[src/rtl/risc_debug_pkg.sv]
// Shared types and constants for the RISC-V VGA debug display and its stimulus generator.
package risc_debug_pkg;

    typedef enum logic [2:0] {
        MODE_ADD,
        MODE_ROTL,
        MODE_XOR,
        MODE_LFSR,
        MODE_HOLD
    } ch_mode_e;

    typedef enum logic [1:0] {
        ST_RUN,
        ST_PAUSED,
        ST_STEP
    } dbg_state_e;

    localparam logic [31:0] DEFAULT_PC    = 32'h0000_0000;
    localparam logic [31:0] DEFAULT_INSTR = 32'h0000_0013;  // addi x0,x0,0 (nop)

endpackage

[src/rtl/risc_debug_sw_sync.sv]
// Two-flop synchroniser for a board switch, followed by a rising-edge detector.
module risc_debug_sw_sync (
    input  logic i_clk,
    input  logic i_rst,
    input  logic i_sw,
    output logic o_level,
    output logic o_rise
);

    logic r_meta;
    logic r_sync;
    logic r_prev;

    always_ff @(posedge i_clk or posedge i_rst) begin
        if (i_rst) begin
            r_meta <= 1'b0;
            r_sync <= 1'b0;
            r_prev <= 1'b0;
        end else begin
            r_meta <= i_sw;
            r_sync <= r_meta;
            r_prev <= r_sync;
        end
    end

    assign o_level = r_sync;
    assign o_rise  = r_sync & ~r_prev;

endmodule

[src/rtl/risc_debug_stimgen.sv]
// Stimulus generator standing in for a core: NUM_CH evolving channels plus cycle and
// update counters, with run / pause / single-step / reload control from board switches.
//
//   state     | meaning
//   ST_RUN    | channels update on every run tick
//   ST_PAUSED | no tick updates; waiting for a step edge or un-pause
//   ST_STEP   | one update this cycle, then back to ST_PAUSED
module risc_debug_stimgen
    import risc_debug_pkg::*;
#(
    parameter int                             NUM_CH      = 6,
    parameter int                             WIDTH       = 32,
    parameter int                             PERIOD_LOG2 = 20,
    parameter logic [NUM_CH-1:0][WIDTH-1:0]   CH_INIT     = {NUM_CH{WIDTH'(0)}},
    parameter logic [NUM_CH-1:0][WIDTH-1:0]   CH_STEP     = {NUM_CH{WIDTH'(1)}},
    parameter logic [NUM_CH-1:0][2:0]         CH_MODE     = {NUM_CH{MODE_ADD}}
) (
    input  logic                           i_clock,
    input  logic                           i_sw0,
    input  logic                           i_sw1,
    input  logic                           i_sw2,
    input  logic                           i_sw3,
    output logic [NUM_CH-1:0][WIDTH-1:0]   o_ch_data,
    output logic [WIDTH-1:0]               o_clock_counter,
    output logic [WIDTH-1:0]               o_step_count,
    output logic                           o_update_strobe,
    output logic                           o_paused
);

    logic             w_sw1_level;
    logic             w_sw1_rise;
    logic             w_sw2_rise;
    logic             w_sw3_rise;
    logic             w_tick;
    logic             w_update_req;
    logic             w_update;

    dbg_state_e       r_state;
    logic             r_paused;
    logic             r_step_kill;
    logic [WIDTH-1:0] r_clock_counter;
    logic [WIDTH-1:0] r_step_count;
    logic             r_update_strobe;

    risc_debug_sw_sync u_sync_sw1 (
        .i_clk   (i_clock),
        .i_rst   (i_sw0),
        .i_sw    (i_sw1),
        .o_level (w_sw1_level),
        .o_rise  (w_sw1_rise)
    );

    risc_debug_sw_sync u_sync_sw2 (
        .i_clk   (i_clock),
        .i_rst   (i_sw0),
        .i_sw    (i_sw2),
        .o_level (),
        .o_rise  (w_sw2_rise)
    );

    risc_debug_sw_sync u_sync_sw3 (
        .i_clk   (i_clock),
        .i_rst   (i_sw0),
        .i_sw    (i_sw3),
        .o_level (),
        .o_rise  (w_sw3_rise)
    );

    assign w_tick       = &r_clock_counter[PERIOD_LOG2-1:0];
    assign w_update_req = ((r_state == ST_RUN) && w_tick) || (r_state == ST_STEP);
    // A reload seen together with the step request still cancels that step one cycle later.
    assign w_update     = w_update_req && !w_sw3_rise && !r_step_kill;

    always_ff @(posedge i_clock or posedge i_sw0) begin
        if (i_sw0) begin
            r_state         <= ST_RUN;
            r_paused        <= 1'b0;
            r_step_kill     <= 1'b0;
            r_clock_counter <= '0;
            r_step_count    <= '0;
            r_update_strobe <= 1'b0;
        end else begin
            r_clock_counter <= r_clock_counter + WIDTH'(1);
            r_update_strobe <= w_update;
            if (w_update) begin
                r_step_count <= r_step_count + WIDTH'(1);
            end
            case (r_state)
                ST_RUN: begin
                    if (w_sw1_level) begin
                        r_state  <= ST_PAUSED;
                        r_paused <= 1'b1;
                    end
                end
                ST_PAUSED: begin
                    if (!w_sw1_level) begin
                        r_state  <= ST_RUN;
                        r_paused <= 1'b0;
                    end else if (w_sw2_rise) begin
                        r_state     <= ST_STEP;
                        r_step_kill <= w_sw3_rise;
                    end
                end
                ST_STEP: begin
                    r_state     <= ST_PAUSED;
                    r_step_kill <= 1'b0;
                end
                default: begin
                    r_state     <= ST_RUN;
                    r_paused    <= 1'b0;
                    r_step_kill <= 1'b0;
                end
            endcase
        end
    end

    for (genvar g = 0; g < NUM_CH; g++) begin : g_ch
        logic [WIDTH-1:0] r_val;
        logic [WIDTH-1:0] w_next;

        always_comb begin
            w_next = r_val;
            case (CH_MODE[g])
                MODE_ADD:  w_next = r_val + CH_STEP[g];
                MODE_ROTL: w_next = {r_val[WIDTH-2:0], r_val[WIDTH-1]};
                MODE_XOR:  w_next = r_val ^ CH_STEP[g];
                MODE_LFSR: begin
                    // The all-zero state would lock up a Galois LFSR forever.
                    if (r_val == '0) begin
                        w_next = WIDTH'(1);
                    end else if (r_val[0]) begin
                        w_next = (r_val >> 1) ^ CH_STEP[g];
                    end else begin
                        w_next = r_val >> 1;
                    end
                end
                default:   w_next = r_val;
            endcase
        end

        always_ff @(posedge i_clock or posedge i_sw0) begin
            if (i_sw0) begin
                r_val <= CH_INIT[g];
            end else if (w_sw3_rise) begin
                r_val <= CH_INIT[g];
            end else if (w_update) begin
                r_val <= w_next;
            end
        end

        assign o_ch_data[g] = r_val;
    end

    assign o_clock_counter = r_clock_counter;
    assign o_step_count    = r_step_count;
    assign o_update_strobe = r_update_strobe;
    assign o_paused        = r_paused;

endmodule

[config.mk]
export PLATFORM = ihp-sg13g2
export DESIGN_NAME = risc_debug_stimgen
export DESIGN_NICKNAME = d
export VERILOG_FILES = /design/src/rtl/risc_debug_pkg.sv /design/src/rtl/risc_debug_sw_sync.sv /design/src/rtl/risc_debug_stimgen.sv
export SDC_FILE = /design/constraint.sdc
export NUM_CORES = 1
export LEC_CHECK = 0
export BUFFER_PORTS_ARGS = -buffer_cell sg13g2_buf_2
export CORE_MARGIN = 22
export CORE_UTILIZATION = 30
export CTS_CLUSTER_SIZE = 5
export DETAILED_ROUTE_END_ITERATION = 10
export GPL_TIMING_DRIVEN = 0
export HOLD_SLACK_MARGIN = 0.15
export PLACE_DENSITY = 0.59
export SLEW_MARGIN = 20
export SYNTH_ARGS = -nofsm -noshare
export SYNTH_HDL_FRONTEND = slang
export SYNTH_SLANG_ARGS = --single-unit
[constraint.sdc]
create_clock -name i_clock -period 12.7 [get_ports i_clock]
set_input_delay 2.54 -clock i_clock [delete_from_list [all_inputs] [get_ports i_clock]]
set_output_delay 2.54 -clock i_clock [all_outputs]
set_load 0.05 [all_outputs]
== Word-level counts from Yosys, hierarchy flattened ==
Index checks and enable logic that the tools add are counted.

* Multiply operators: 0
* Muxes and demuxes: 22
* Equality and inequality tests: 7
* Divide/modulo/power cells: 0
* Magnitude comparators: 0
* Shifts and indexed selects: 0
* Add/subtract/negate cells: 8
* Bitwise gates (word level): 6
* Reductions and logical operators: 12

{| class="wikitable"
|+ Operator list
! cell !! number
|-
| $mux W32 || 12
|-
| $add A32 B1 Y32 const B || 8
|-
| $reduce_and A20 Y1 || 1
|-
| $mux W2 || 3
|-
| $ne A2 B1 Y1 const B || 3
|-
| $pmux W2 S3 || 1
|-
| $reduce_and A3 Y1 || 2
|-
| $mux W1 || 4
|-
| $not A1 Y1 || 4
|-
| $logic_and A1 B1 Y1 || 3
|-
| $ne A3 B2 Y1 const B || 1
|-
| $pmux W1 S3 || 1
|-
| $and A1 B1 Y1 || 2
|-
| $eq A2 B1 Y1 const B || 1
|-
| $eq A2 B2 Y1 const B || 1
|-
| $logic_not A1 Y1 || 2
|-
| $logic_not A2 Y1 || 1
|-
| $ne A2 B2 Y1 const B || 1
|-
| $pmux W1 S2 || 1
|-
| $reduce_and A2 Y1 || 1
|-
| $reduce_bool A2 Y1 || 1
|-
| $logic_or A1 B1 Y1 || 1
|}

* Memories: 0
* Word-level logic and storage cells: 75
* Output and inout port bits: 258
* Latch bits: 0
* Input bits: 5
* Bits in read-only memories: 0
* Bits in writable memories: 0
* Register bits: 269

== Longest topological paths before layout ==
Gate-level depths: netlist of run 1.

* Word-level depth: 7
* Gate-level depth with buffers: 10
* Mapped depth without buffers: 5

== Cells and area by module ==
From an unflattened synthesis of run 1, not the netlist that was laid out.

* Cells, all modules: 1322
* Area, all modules: 23930.1 µm²

{| class="wikitable"
|+ Modules (own cells, without submodules)
! module !! area each (µm²) !! cells an instance !! instances !! seq. area each (µm²)
|-
| risc_debug_stimgen || 23434.8 || 1307 || 1 || 12786.1
|-
| risc_debug_sw_sync || 165.1 || 5 || 3 || 147.0
|}

== Worst setup path after synthesis of run 1 ==
No wires, ideal clock.

* Path kind: flip-flop to output port
* Start point: register r_step_count[0] (netlist: o_step_count[0])
* End point: output port o_step_count[0]
* Stages on the path, launching flop included: 1
* Data arrival time: 336 ps
* Path buffers: 0
* Data required time: 10160 ps
* Setup slack: 9824 ps
* Path through: dfrbpq_1

{| class="wikitable"
|+ RTL lines
! element !! RTL line !! RTL
|-
| start, declared || risc_debug_stimgen.sv:42 || <nowiki>logic [WIDTH-1:0] r_step_count;</nowiki>
|-
| start signal, assigned || risc_debug_stimgen.sv:86 || <nowiki>r_step_count <= r_step_count + WIDTH'(1);</nowiki>
|-
| end, declared || risc_debug_stimgen.sv:25 || <nowiki>output logic [WIDTH-1:0] o_step_count,</nowiki>
|}

No word-level cell between the ends.

==> impl_results.md, run 1 <==
- Status: complete, no violations
- DR vias/cell: roughly 6.6
- Compound-Gate Fraction of Synth Area: 0.0626
- Total grt overflow: 0
- Ranking of synthesized cells by area: dfrbpq_1 (51%), mux2_1 (7.0%), nor2_1 (4.2%)
- Buf/Inv on CP: 6
- Post-synthesis xor/xnor area fraction: 0.0385
- HPWL Detailed: approximately 61000 µm
- Post-synthesis sequential area ratio: 0.506
- Setup Crit Path Kind: input pin to asynchronous set/reset pin
- Ys flop type: dfrbpq_1
- Placement row count: 77
- Delay-heaviest family, CP: buffers and inverters
- CTS tree: done
- Clk_skew: about 0.01 ns
- Via count: ~13000
- Die Ht: between 300 and 400 µm
- Avg Synthesized Cell Area: 17.0 µm²
- MaxCap Viol Count: 0
- P per Cell Area: slightly above 70 nW/µm²
- Routed wire length: a little under 80000 µm
- Worst EP required: 12.80 ns
- WL per Instance: 38.9 µm
- Crit path top cell by count: buf_1
- GRT Util Overall: 0.0858
- Worst slew pin tran: between 0.5 and 0.6 ns
- Total CTS buffers: 63
- Reg clk slew, reported paths: 0.02 ns
- Hold depth: 0
- Cells after Synth: approximately 1500
- RSZ-0062 raised after global routing: no
- Leak Pwr: ~3500 nW
- Slowest CP cell: buf_1
- Max-fanout violation count: 0
- Crit path launch type: input pin
- R2r setup slk: roughly 10 ns
- Hold Fails Final Rpt: 0
- Yosys Warn Count: 1
- Peak supply drop: 0.00187 V
- Mapped Nets: about 1500
- Initial Util: 0.304
- CP Depth: 6
- Max clock buf depth: 3
- Crit path DAT: a little under 4 ns
- Max-slew headroom: 0.782
- Worst R2R End: g_ch[5].r_val[9]$_DFFE_PP0P_
- Worst r2r src: r_state[0]$_DFFE_PP0P_
- Synth cell types: 34
- Part of the cycle the worst path needs: 0.298
- GP Congestion: between 0.5 and 0.6
- Clk root buf: buf_16
- Fmax: 0.264 GHz
- CTS resizes: 0
- IO Port Bufs: around 260
- DRT Pass-1 Iters: 4
- Worst skew pair latency: a little under 0.3 ns
- CTS Sinks: around 270
- Multiplexer share of the synthesized area: 0.0704
- First-pass GRT wire length: 110000 µm
- I/O pin cnt: 263
- Number of global-route vias before repair: 13200
- Postcts setup bufs: 0
- Hold EP: u_sync_sw1.o_level$_DFF_PP0_
- Final #Nets: about 2000
- HP Class: flop to flop
- H-tree level count: 3
- Die footprint: between 100000 and 150000 µm²
- P&R area growth vs syn: 23.9%
- Synth top cells by count: dfrbpq_1 (269), nor2_1 (149), mux2_1 (101), and2_1 (95), nand2_1 (93)
- Well Taps: 0
- Sum of negative setup slack: 0 ns
- Floorplan Core Area: between 80000 and 90000 µm²
- Yosys top cell area share: 0.506
- Combinational family with the most area after synthesis: simple AND/OR/NAND/NOR gates
- Crit-path cells: buf_2 > inv_1 > buf_1 > buf_1 > buf_1 > buf_1
- Hold WS: between 0.15 and 0.2 ns
- Share of layout cells above drive strength 1: 0.193
- Cell area after synthesis: between 20000 and 30000 µm²
- Simple-gate share of the synthesized area: 0.270
- Reg2reg path depth: 11
- Synthesized flop and latch total: approximately 270
- Antenna violations before repair: 0
- Initial drt markers: a little under 700
- Final routed DRC violation total: 0
- Max FO, Critical Path: 8
- Setup crit end kind: asynchronous set/reset pin
- Hold Buf Count CTS: 0
- Worst path max stage delay: ~0.29 ns
- Hold_sp: u_sync_sw1.r_meta$_DFF_PP0_
- Setup violators final: 0
- Post-synth top area cell: dfrbpq_1
- Final number of max-transition violations: 0
- Top-count cell post-synth: dfrbpq_1
- Ant. Diodes: 0
- Chip width: 339 µm
- Fin crit period: 3.78 ns
- Antenna Nets Post-Route: 0
- Largest net degree at the start of global routing: 9
## sequential cells by signal, indices dropped and copies added, names as in the netlist, 2 cells and up
name	count
o_clock_counter	32
o_step_count	32
r_state	2
g_ch.r_val	192
## worst max path at each step
stage / start / end
final: i_sw0 / g_ch[3].r_val[26]$_DFFE_PP0P_
after global routing: i_sw0 / g_ch[3].r_val[22]$_DFFE_PP0P_
after CTS: i_sw0 / g_ch[3].r_val[26]$_DFFE_PP0P_
after detailed placement: i_sw0 / g_ch[2].r_val[25]$_DFFE_PP0P_
after global placement: i_sw0 / o_step_count[31]$_DFFE_PP0P_
after floorplan: i_sw0 / g_ch[0].r_val[0]$_DFFE_PP0P_
## stage by stage
step,setup slack [ns],utilization,std cells,instance area [µm²],total power [mW]
final,8.92,0.377,1980,32300,2.30
after global routing,8.79,0.377,1980,32300,2.35
after CTS,8.87,0.377,1980,32300,2.31
after detailed placement,8.55,0.342,1914,29300,1.24
after global placement,3.03,0.332,1791,28400,1.26
after floorplan,5.41,-,1529,26000,1.22
## final cells by class
| class | instances | area [µm²] |
|---|---|---|
| Fill cell | 5388 | 53400 |
| Sequential cell | 269 | 13200 |
| Multi-Input combinational cell | 1080 | 11500 |
| Timing Repair Buffer | 385 | 3270 |
| Clock buffer | 65 | 2950 |
| Buffer | 123 | 1040 |
| Inverter | 57 | 310 |
| Clock inverter | 1 | 5.44 |
## where the power goes
part	internal (mW)	total (mW)	switching [mW]
sequential	1.16	1.16	0.00551
combinational	0.0163	0.0721	0.0556
clock	0.742	1.07	0.322
## layer usage
metal,routed length (µm),global-route usage
Metal5,0,0
Metal4,2370,0.00481
Metal3,35600,0.142
Metal2,39100,0.203
## cell families (layout without fill, tap and decap cells)
kind of cell,after synthesis,in the layout
DFF,269,269
buffers and inverters,180,631
and+or+nand+nor,732,732
AOI/OAI and AO/OA,178,178
xor gates and xnor gates,69,69
muxes,101,101
## cells in the final DEF, fill, tap and decap left out, drive strengths merged, types with 20 or more instances in the layout
master and instances:
o21ai 86, xnor2 49, nand4 72, nand2 94
mux2 101, nor2 149, a21oi 89, nand3 68
nand3b 21, dfrbpq 269, xor2 20, or3 56
and4 24, inv 58, nor3 50, or2 20
buf 573, and2 95, nor4 61
Power figures use the tool's default switching activity.
==> run 2, diff against run 1 <==
==> constraint.sdc (replaced) <==
create_clock -name i_clock -period 3.6 [get_ports i_clock]
set_input_delay 0.72 -clock i_clock [delete_from_list [all_inputs] [get_ports i_clock]]
set_output_delay 0.72 -clock i_clock [all_outputs]
set_load 0.05 [all_outputs]
==> run 2 against run 1 <==
  * First-iteration DRC count is 11% higher
  * Count of clock-buffer cells in the layout is the same
  * Global-route usage about the same
  * Die area unchanged
  * Power rose to 3.5 times the previous value
  * Clock skew shrank 0.0019 ns
  * Final cell count up 0.10%
  * Core utilization hardly changed
  * Via count is 0.25% lower
  * Combinational power increased to 3.5 times the previous value
==> impl_results.md, run 2 (same netlist as run 1, synthesis figures left out) <==
- First-pass GRT wire length: 110000 µm (-0.21%)
- Filler cells: 5394 (+0.11%)
- Max-fanout violation count: 0 (unchanged)
- Number of global-route vias before repair: 13100 (-0.16%)
- Worst r2r src: r_state[0]$_DFFE_PP0P_
- Setup Crit Path Kind: flop to flop
- Max-slew headroom: 0.771 (-0.0104)
- CTS tree: done
- Hold_sp: u_sync_sw3.r_meta$_DFF_PP0_
- Setup WS post-layout: 1.09 ns (-7.82 ns)
- R2r setup slk: 1.09 ns (-9.02 ns)
- GRT Util Overall: 0.0858 (about the same)
- Clk root buf: buf_16
- RSZ-0062 raised after global routing: no
- Number of flip-flops in the largest register: 192 (unchanged)
- I/O pin cnt: 263 (unchanged)
- Worst R2R End: g_ch[5].r_val[9]$_DFFE_PP0P_
- Routed wire length: 76500 µm (-0.81%)
- HP Class: flop to flop
- Status: complete, no violations
- Share of layout cells above drive strength 1: 0.194 (+0.000309)
- Floorplan Core Area: 85600 µm² (unchanged)
- Layout Utilization: 0.377 (about the same)
- Hold EP: u_sync_sw3.o_level$_DFF_PP0_
- Internal: 6.75 mW (+250%)
- Switching portion of total power: 0.165 (-0.00191)
- Fmax: roughly 0.40 GHz
- Die Ht: 339 µm (unchanged)
- Placement row count: 77 (unchanged)
- Max clock buf depth: 3 (unchanged)
- Worst EP required: 3.75 ns (-9.05 ns)
- Most flops, register: g_ch.r_val
- Most frequent cells in the layout: buf_2 (294), dfrbpq_1 (269), buf_1 (207), nor2_1 (149), mux2_1 (101)
- Clk_skew: 0.00806 ns (-0.00187 ns)
- Reg2reg path depth: 11 (unchanged)
- Comb pwr share: 0.031 (about the same)
- Worst skew pair latency: 0.29 ns (about the same)
- Postcts setup bufs: 0 (unchanged)
- Buf/Inv on CP: 6 (unchanged)
- Most common cell after layout, fill and taps aside: buf_2
- Initial Util: 0.304 (unchanged)
- GP Congestion: 0.549 (-0.13%)
- Hold Fails Final Rpt: 0 (unchanged)
- Crit path launch type: flop
- Tot Pwr: 8.09 mW (+250%)
- Sequential share of power: 0.507 (+0.002)
- Slowest CP cell: nor2_1
- Fin crit period: between 2 and 3 ns
- Crit-path cells: buf_2 > nor2_1 > and4_1 > a21o_1 > buf_2 > buf_2 > buf_1 > buf_2 > buf_1 > nand3b_1 > a21oi_1
- Post-Layout Inst Area: 32300 µm² (about the same)
- Largest net degree at the start of global routing: 9 (unchanged)
- DR vias/cell: 6.54 (-0.35%)
- Hold Buf Count CTS: 0 (unchanged)
- Ant. Diodes: 0 (unchanged)
- Worst path max stage delay: 0.43 ns (+0.14 ns)
- Setup crit end kind: flop
- Area after DPL: 29300 µm² (about the same)
- Antenna Nets Post-Route: 0 (unchanged)
- Die footprint: 115000 µm² (unchanged)
- Sum of negative setup slack: 0 ns (unchanged)
- CTS Sinks: 269 (unchanged)
- Max FO, Critical Path: 8 (unchanged)
- Initial drt markers: 760 (+11%)
- Hold depth: 0 (unchanged)
- P per Cell Area: 251 nW/µm² (+250%)
- DP Worst Slack: 1.03 ns (-7.52 ns)
- WL per Instance: 38.6 µm (-0.91%)
- Antenna violations before repair: 0 (unchanged)
- Final #Nets: 1986 (+0.10%)
- Total grt overflow: 0 (unchanged)
- Crit path top cell by count: buf_2
- Part of the cycle the worst path needs: 0.696
- Final routed DRC violation total: 0 (unchanged)
- CTS resizes: 0 (unchanged)
- IO Port Bufs: 262 (unchanged)
- MaxCap Viol Count: 0 (unchanged)
- Crit path DAT: 2.66 ns (-1.22 ns)
- HPWL Detailed: 61300 µm (+0.26%)
- Clk pwr share: 0.462 (-0.002)
- Sequential Area: 13200 µm² (unchanged)
- H-tree level count: 3 (unchanged)
- Total CTS buffers: 63 (unchanged)
- Leak Pwr: 3530 nW (about the same)
- Final number of max-transition violations: 0 (unchanged)
- DRT Pass-1 Iters: 4 (unchanged)
- Well Taps: 0 (unchanged)
- Chip width: 339 µm (unchanged)
- Via count: 13000 (-0.25%)
- Peak supply drop: 0.00493 V (+160%)
- Worst slew pin tran: 0.573 ns (+0.0260 ns)
- P&R area growth vs syn: 24.0% (about the same)
- P_sw: 1.33 mW (+250%)
- Multi-input logic area: 11500 µm² (unchanged)
- Delay-heaviest family, CP: buffers and inverters
- Setup violators final: 0 (unchanged)
- Reg clk slew, reported paths: 0.02 ns (about the same)
[run 2: cell types whose count changed in the layout (fill, tap and decap cells not counted)]
cell | previous run | this run
buf_1 | 205 | 207
inv_2 | 0 | 1
inv_1 | 58 | 57
[run 2: worst max path at each step]
stage,slack [ns],startpoint,to,cells past startpoint
finish,1.09,r_state[0]$_DFFE_PP0P_,g_ch[5].r_val[9]$_DFFE_PP0P_,11
detailed placement,1.03,r_state[0]$_DFFE_PP0P_,g_ch[5].r_val[9]$_DFFE_PP0P_,11
global placement,-0.94,i_sw0,o_step_count[31]$_DFFE_PP0P_,2
CTS,1.01,r_state[0]$_DFFE_PP0P_,g_ch[5].r_val[9]$_DFFE_PP0P_,11
global route,0.87,r_state[0]$_DFFE_PP0P_,g_ch[5].r_val[9]$_DFFE_PP0P_,11
floorplan,0.37,i_sw0,g_ch[0].r_val[0]$_DFFE_PP0P_,1
[run 2: power groups by stage]
stage          clock network [mW]  logic [mW]  registers, mW
6_report                     3.74       0.250           4.10
5_1_grt                      3.90       0.279           4.10
4_1_cts                      3.77       0.258           4.10
3_5_place_dp                    0       0.258           4.13
3_3_place_gp                    0       0.224           4.16
2_1_floorplan                   0       0.104           4.17
[run 2: routing by layer]
layer	vias to the layer above	track usage	routed length [µm]
Metal2	6232	0.208	39700
Metal1	6474	-	-
Metal3	253	0.140	34900
Metal5	-	0	23
Metal4	2	0.00220	1860
[run 2: metrics by stage]
step	instances	hold slack, ns
after detailed placement	1916	0.184
after floorplan	1529	0.184
after global routing	1982	0.194
final	1982	0.190
after global placement	1791	0.186
after CTS	1982	0.191
[run 2: area by class of cell]
type	instances	area share
plain buffers	123	0.0323
clock buffers	65	0.0914
clock inverters	1	0.000169
inverters	57	0.00967
multi-input cells	1080	0.356
flip-flops and latches	269	0.408
repair buffers	387	0.102
==> run 3, diff against run 2 <==
--- a/config.mk
+++ b/config.mk
@@ -5,6 +5,7 @@
 export SDC_FILE = /design/constraint.sdc
 export NUM_CORES = 1
 export LEC_CHECK = 0
+export ABC_AREA = 1
 export BUFFER_PORTS_ARGS = -buffer_cell sg13g2_buf_2
 export CORE_MARGIN = 22
 export CORE_UTILIZATION = 30
@@ -12,7 +13,7 @@
 export DETAILED_ROUTE_END_ITERATION = 10
 export GPL_TIMING_DRIVEN = 0
 export HOLD_SLACK_MARGIN = 0.15
-export PLACE_DENSITY = 0.59
+export PLACE_DENSITY = 0.62
 export SLEW_MARGIN = 20
 export SYNTH_ARGS = -nofsm -noshare
 export SYNTH_HDL_FRONTEND = slang
==> constraint.sdc (replaced) <==
create_clock -name i_clock -period 2.2 [get_ports i_clock]
set_input_delay 0.44 -clock i_clock [delete_from_list [all_inputs] [get_ports i_clock]]
set_output_delay 0.44 -clock i_clock [all_outputs]
set_load 0.05 [all_outputs]
==> run 3 against run 2 <==
  * The flow now finishes with violations (negative setup slack)
  * First-iteration DRC count down 14%
  * Non-clock buffer count up 187
  * Final cell count up 5.3%
  * Sequential power up 63%
  * Die area down 12%
  * Fmax down 6.4%
  * Count of clock-buffer cells in the layout unchanged
  * Power up 59%
  * Global-route usage up 0.069 points
  * Synthesized cell count down 11%
  * Area after synthesis down 14%
  * Critical endpoint is now g_ch[0].r_val[21]$_DFFE_PP0P_
  * Largest cell class unchanged
==> impl_results.md, run 3 <==
- Sum of negative setup slack: -72.81 ns (-72.81 ns)
- IO Port Bufs: 262 (unchanged)
- Setup WS post-layout: -0.479 ns (-1.57 ns)
- Share of layout cells above drive strength 1: 0.337 (+0.144)
- Leak Pwr: 2810 nW (-20%)
- Tot Pwr: 12.9 mW (+59%)
- Number of flip-flops in the largest register: 192 (unchanged)
- HP Class: flop to flop
- P&R area growth vs syn: 49.0%
- Max FO, Critical Path: 3 (-5)
- P per Cell Area: 385 nW/µm² (+54%)
- WL Metal4: 2120 µm (+14%)
- Antenna Nets Post-Route: 0 (unchanged)
- WL per Instance: 33.7 µm (-13%)
- Initial Util: 0.301 (-0.00260)
- Most flops, register: g_ch.r_val
- DR WL Metal3: 31100 µm (-11%)
- Cell area after synthesis: 22400 µm² (-14%)
- Clk_skew: 0.0103 ns (+0.00229 ns)
- Largest net degree at the start of global routing: 9 (unchanged)
- Max-slew headroom: 0.819 (+0.0479)
- I/O pin cnt: 263 (unchanged)
- Final number of max-transition violations: 0 (unchanged)
- Cells after Synth: 1361 (-11%)
- Antenna violations before repair: 0 (unchanged)
- GP Congestion: 0.566 (+3.0%)
- Slowest CP cell: dfrbpq_2
- Max-fanout violation count: 0 (unchanged)
- Setup violators final: 237 (+237)
- Post-Layout Inst Area: 33400 µm² (+3.5%)
- Final routed DRC violation total: 0 (unchanged)
- Setup crit end kind: flop
- Max clock buf depth: 3 (unchanged)
- Most common cell after layout, fill and taps aside: buf_1
- Filler cells: 4395 (-19%)
- Post-synth top area cell: dfrbpq_1
- Wl on Metal2: 37100 µm (-6.5%)
- Worst slew pin tran: 0.453 ns (-0.120 ns)
- CTS Sinks: 269 (unchanged)
- Yosys top cell area share: 0.588 (+0.0821)
- Multi-input logic area: 9080 µm² (-21%)
- Post-synthesis xor/xnor area fraction: 0.0292 (-0.00932)
- Reg clk slew, reported paths: 0.02 ns (about the same)
- MaxCap Viol Count: 0 (unchanged)
- Chip width: 317 µm (-6.3%)
- Synthesized flop and latch total: 269 (unchanged)
- Sequential Area: 13200 µm² (about the same)
- Final #Nets: 2091 (+5.3%)
- Status: finished with violations
- Peak supply drop: 0.0120 V (+140%)
- Via count: 12300 (-5.1%)
- Post-synthesis sequential area ratio: 0.588 (+0.0821)
- Layout Utilization: 0.449 (+0.0723)
- Synth cell types: 29 (-15%)
- Fin crit period: 2.68 ns (+0.172 ns)
- Ys flop type: dfrbpq_1
- Number of global-route vias before repair: 12000 (-8.6%)
- Crit path launch type: flop
- Failing checks: negative setup slack
- DP Worst Slack: -2.61 ns (-3.64 ns)
- Area after DPL: 26300 µm² (-10%)
- DR vias/cell: 5.89 (-9.9%)
- CTS tree: done
- Placement row count: 72 (-6.5%)
- Part of the cycle the worst path needs: 1.22 (+0.521)
- Multiplexer share of the synthesized area: 0 (-0.0704)
- Combinational family with the most area after synthesis: simple AND/OR/NAND/NOR gates
- Routed wire length: 70400 µm (-7.9%)
- Fmax: 0.373 GHz (-6.4%)
- First-pass GRT wire length: 97600 µm (-11%)
- H-tree level count: 3 (unchanged)
- Well Taps: 0 (unchanged)
- HPWL Detailed: 50500 µm (-18%)
- Crit path DAT: 2.90 ns (+0.24 ns)
- Avg Synthesized Cell Area: 16.5 µm² (-3.3%)
- Die footprint: 101000 µm² (-12%)
- Worst EP required: 2.42 ns (-1.33 ns)
- Floorplan Core Area: 74300 µm² (-13%)
- Ranking of synthesized cells by area: dfrbpq_1 (59%), nor2_1 (6.3%), nor3_1 (6.2%)
- Synth top cells by count: dfrbpq_1 (269), nor2_1 (195), inv_1 (180), nor3_1 (153), nand2_1 (99)
- Setup Crit Path Kind: flop to flop
- Yosys Warn Count: 1 (unchanged)
- Mapped Nets: 1366 (-11%)
- DRT Pass-1 Iters: 5 (+1)
- Hold Fails Final Rpt: 0 (unchanged)
- Most frequent cells in the layout: buf_1 (338), buf_2 (298), dfrbpq_1 (263), inv_1 (155), nor2_1 (123)
- Compound-Gate Fraction of Synth Area: 0.0663 (+0.00375)
- Worst skew pair latency: 0.35 ns (+0.06 ns)
- Crit-path cells: nand2_2 > nor3_2 > nand4_1 > nor3_2 > nand4_1 > buf_2 > nor3_2 > nand4_1 > buf_1 > nor2_2 > buf_2 > nand2_2 > nand2_2 > nand2_2 > buf_8 > buf_16 > buf_4 > nor3_2 > and2_2 > nand2_2 > nor2_2 > nor2_2 > nor3_2
- Die Ht: 317 µm (-6.3%)
- Initial drt markers: 657 (-14%)
- Worst path max stage delay: 0.19 ns (-0.24 ns)
- Top-count cell post-synth: dfrbpq_1
- GRT Util Overall: 0.0865 (+0.000685)
- RSZ-0062 raised after global routing: yes
- Ant. Diodes: 0 (unchanged)
- Total CTS buffers: 63 (unchanged)
- Total grt overflow: 0 (unchanged)
- Simple-gate share of the synthesized area: 0.260 (-0.0106)
- Clk root buf: buf_8
-- run 3: changes by cell type after synthesis, moves of 19 or more --
cell and change:
inv_1 +123, nor3_1 +107, mux2_1 -101, and2_1 -73, or3_1 -54, buf_1 -48, nor2_1 +46, nor2b_1 +44
nor4_1 -43, nand4_1 -34, buf_2 -30, and4_1 -21, o21ai_1 -19, xnor2_1 -19
-- run 3: worst paths after layout --
path	from	endpoint	slack, ns	cells after the start
worst max-delay path	o_clock_counter[1]$_DFF_PP0_	g_ch[0].r_val[21]$_DFFE_PP0P_	-0.48	23
worst min-delay path	u_sync_sw3.r_meta$_DFF_PP0_	u_sync_sw3.o_level$_DFF_PP0_	0.20	0
worst max register to register	o_clock_counter[1]$_DFF_PP0_	g_ch[0].r_val[21]$_DFFE_PP0P_	-0.48	23
worst min register to register	u_sync_sw3.r_meta$_DFF_PP0_	u_sync_sw3.o_level$_DFF_PP0_	0.20	0
max in group asynchronous	i_sw0	g_ch[0].r_val[31]$_DFFE_PP0P_	0.70	7
min in group asynchronous	i_sw0	g_ch[5].r_val[15]$_DFFE_PP0P_	0.71	4
-- run 3: timing repair --
item	in CTS	in global routing
setup buffers	202	244
hold endpoints to repair	3	0
hold buffers	3	0
resized for setup	123	169
pin swaps	36	114
setup endpoints to repair	236	249
-- run 3: cell families after synthesis --
| logic type | Yosys count |
|---|---|
| AOI/OAI and AO/OA | 159 |
| xor gates and xnor gates | 45 |
| buffers and inverters | 218 |
| DFF | 269 |
| and+or+nand+nor | 670 |
-- run 3: metrics by stage --
step | instances | hold slack [ns]
after floorplan | 1361 | 0.184
after global placement | 1623 | 0.185
after detailed placement | 1706 | 0.189
after CTS | 1976 | 0.198
after global routing | 2087 | 0.203
final | 2087 | 0.198
-- run 3: area by class of cell --
type                            instances  area share
Multi-Input combinational cell        874       0.272
Sequential cell                       269       0.395
Inverter                              181      0.0317
Clock buffer                           65      0.0825
Clock inverter                          1    0.000163
Timing Repair Buffer                  661       0.197
Buffer                                 36      0.0214
-- run 3: routing by layer --
metal | GRT usage | share of wire
Metal2 | 0.211 | 0.53
Metal3 | 0.139 | 0.44
Metal4 | 0.00366 | 0.030
Metal5 | 0 | 0.00062
-- run 3: report_power, final --
group / internal [mW] / switching, mW / total, mW
Sequential: 6.67 / 0.0234 / 6.69
Clock: 3.96 / 1.79 / 5.75
Combinational: 0.141 / 0.278 / 0.419
Total: 10.8 / 2.09 / 12.9
-- run 3: worst max-delay path, delay by kind of cell (launching register included) --
kind	cells	cell delay [ns]
buf+inv	6	0.59
simple gates	17	1.76
flops	1	0.19
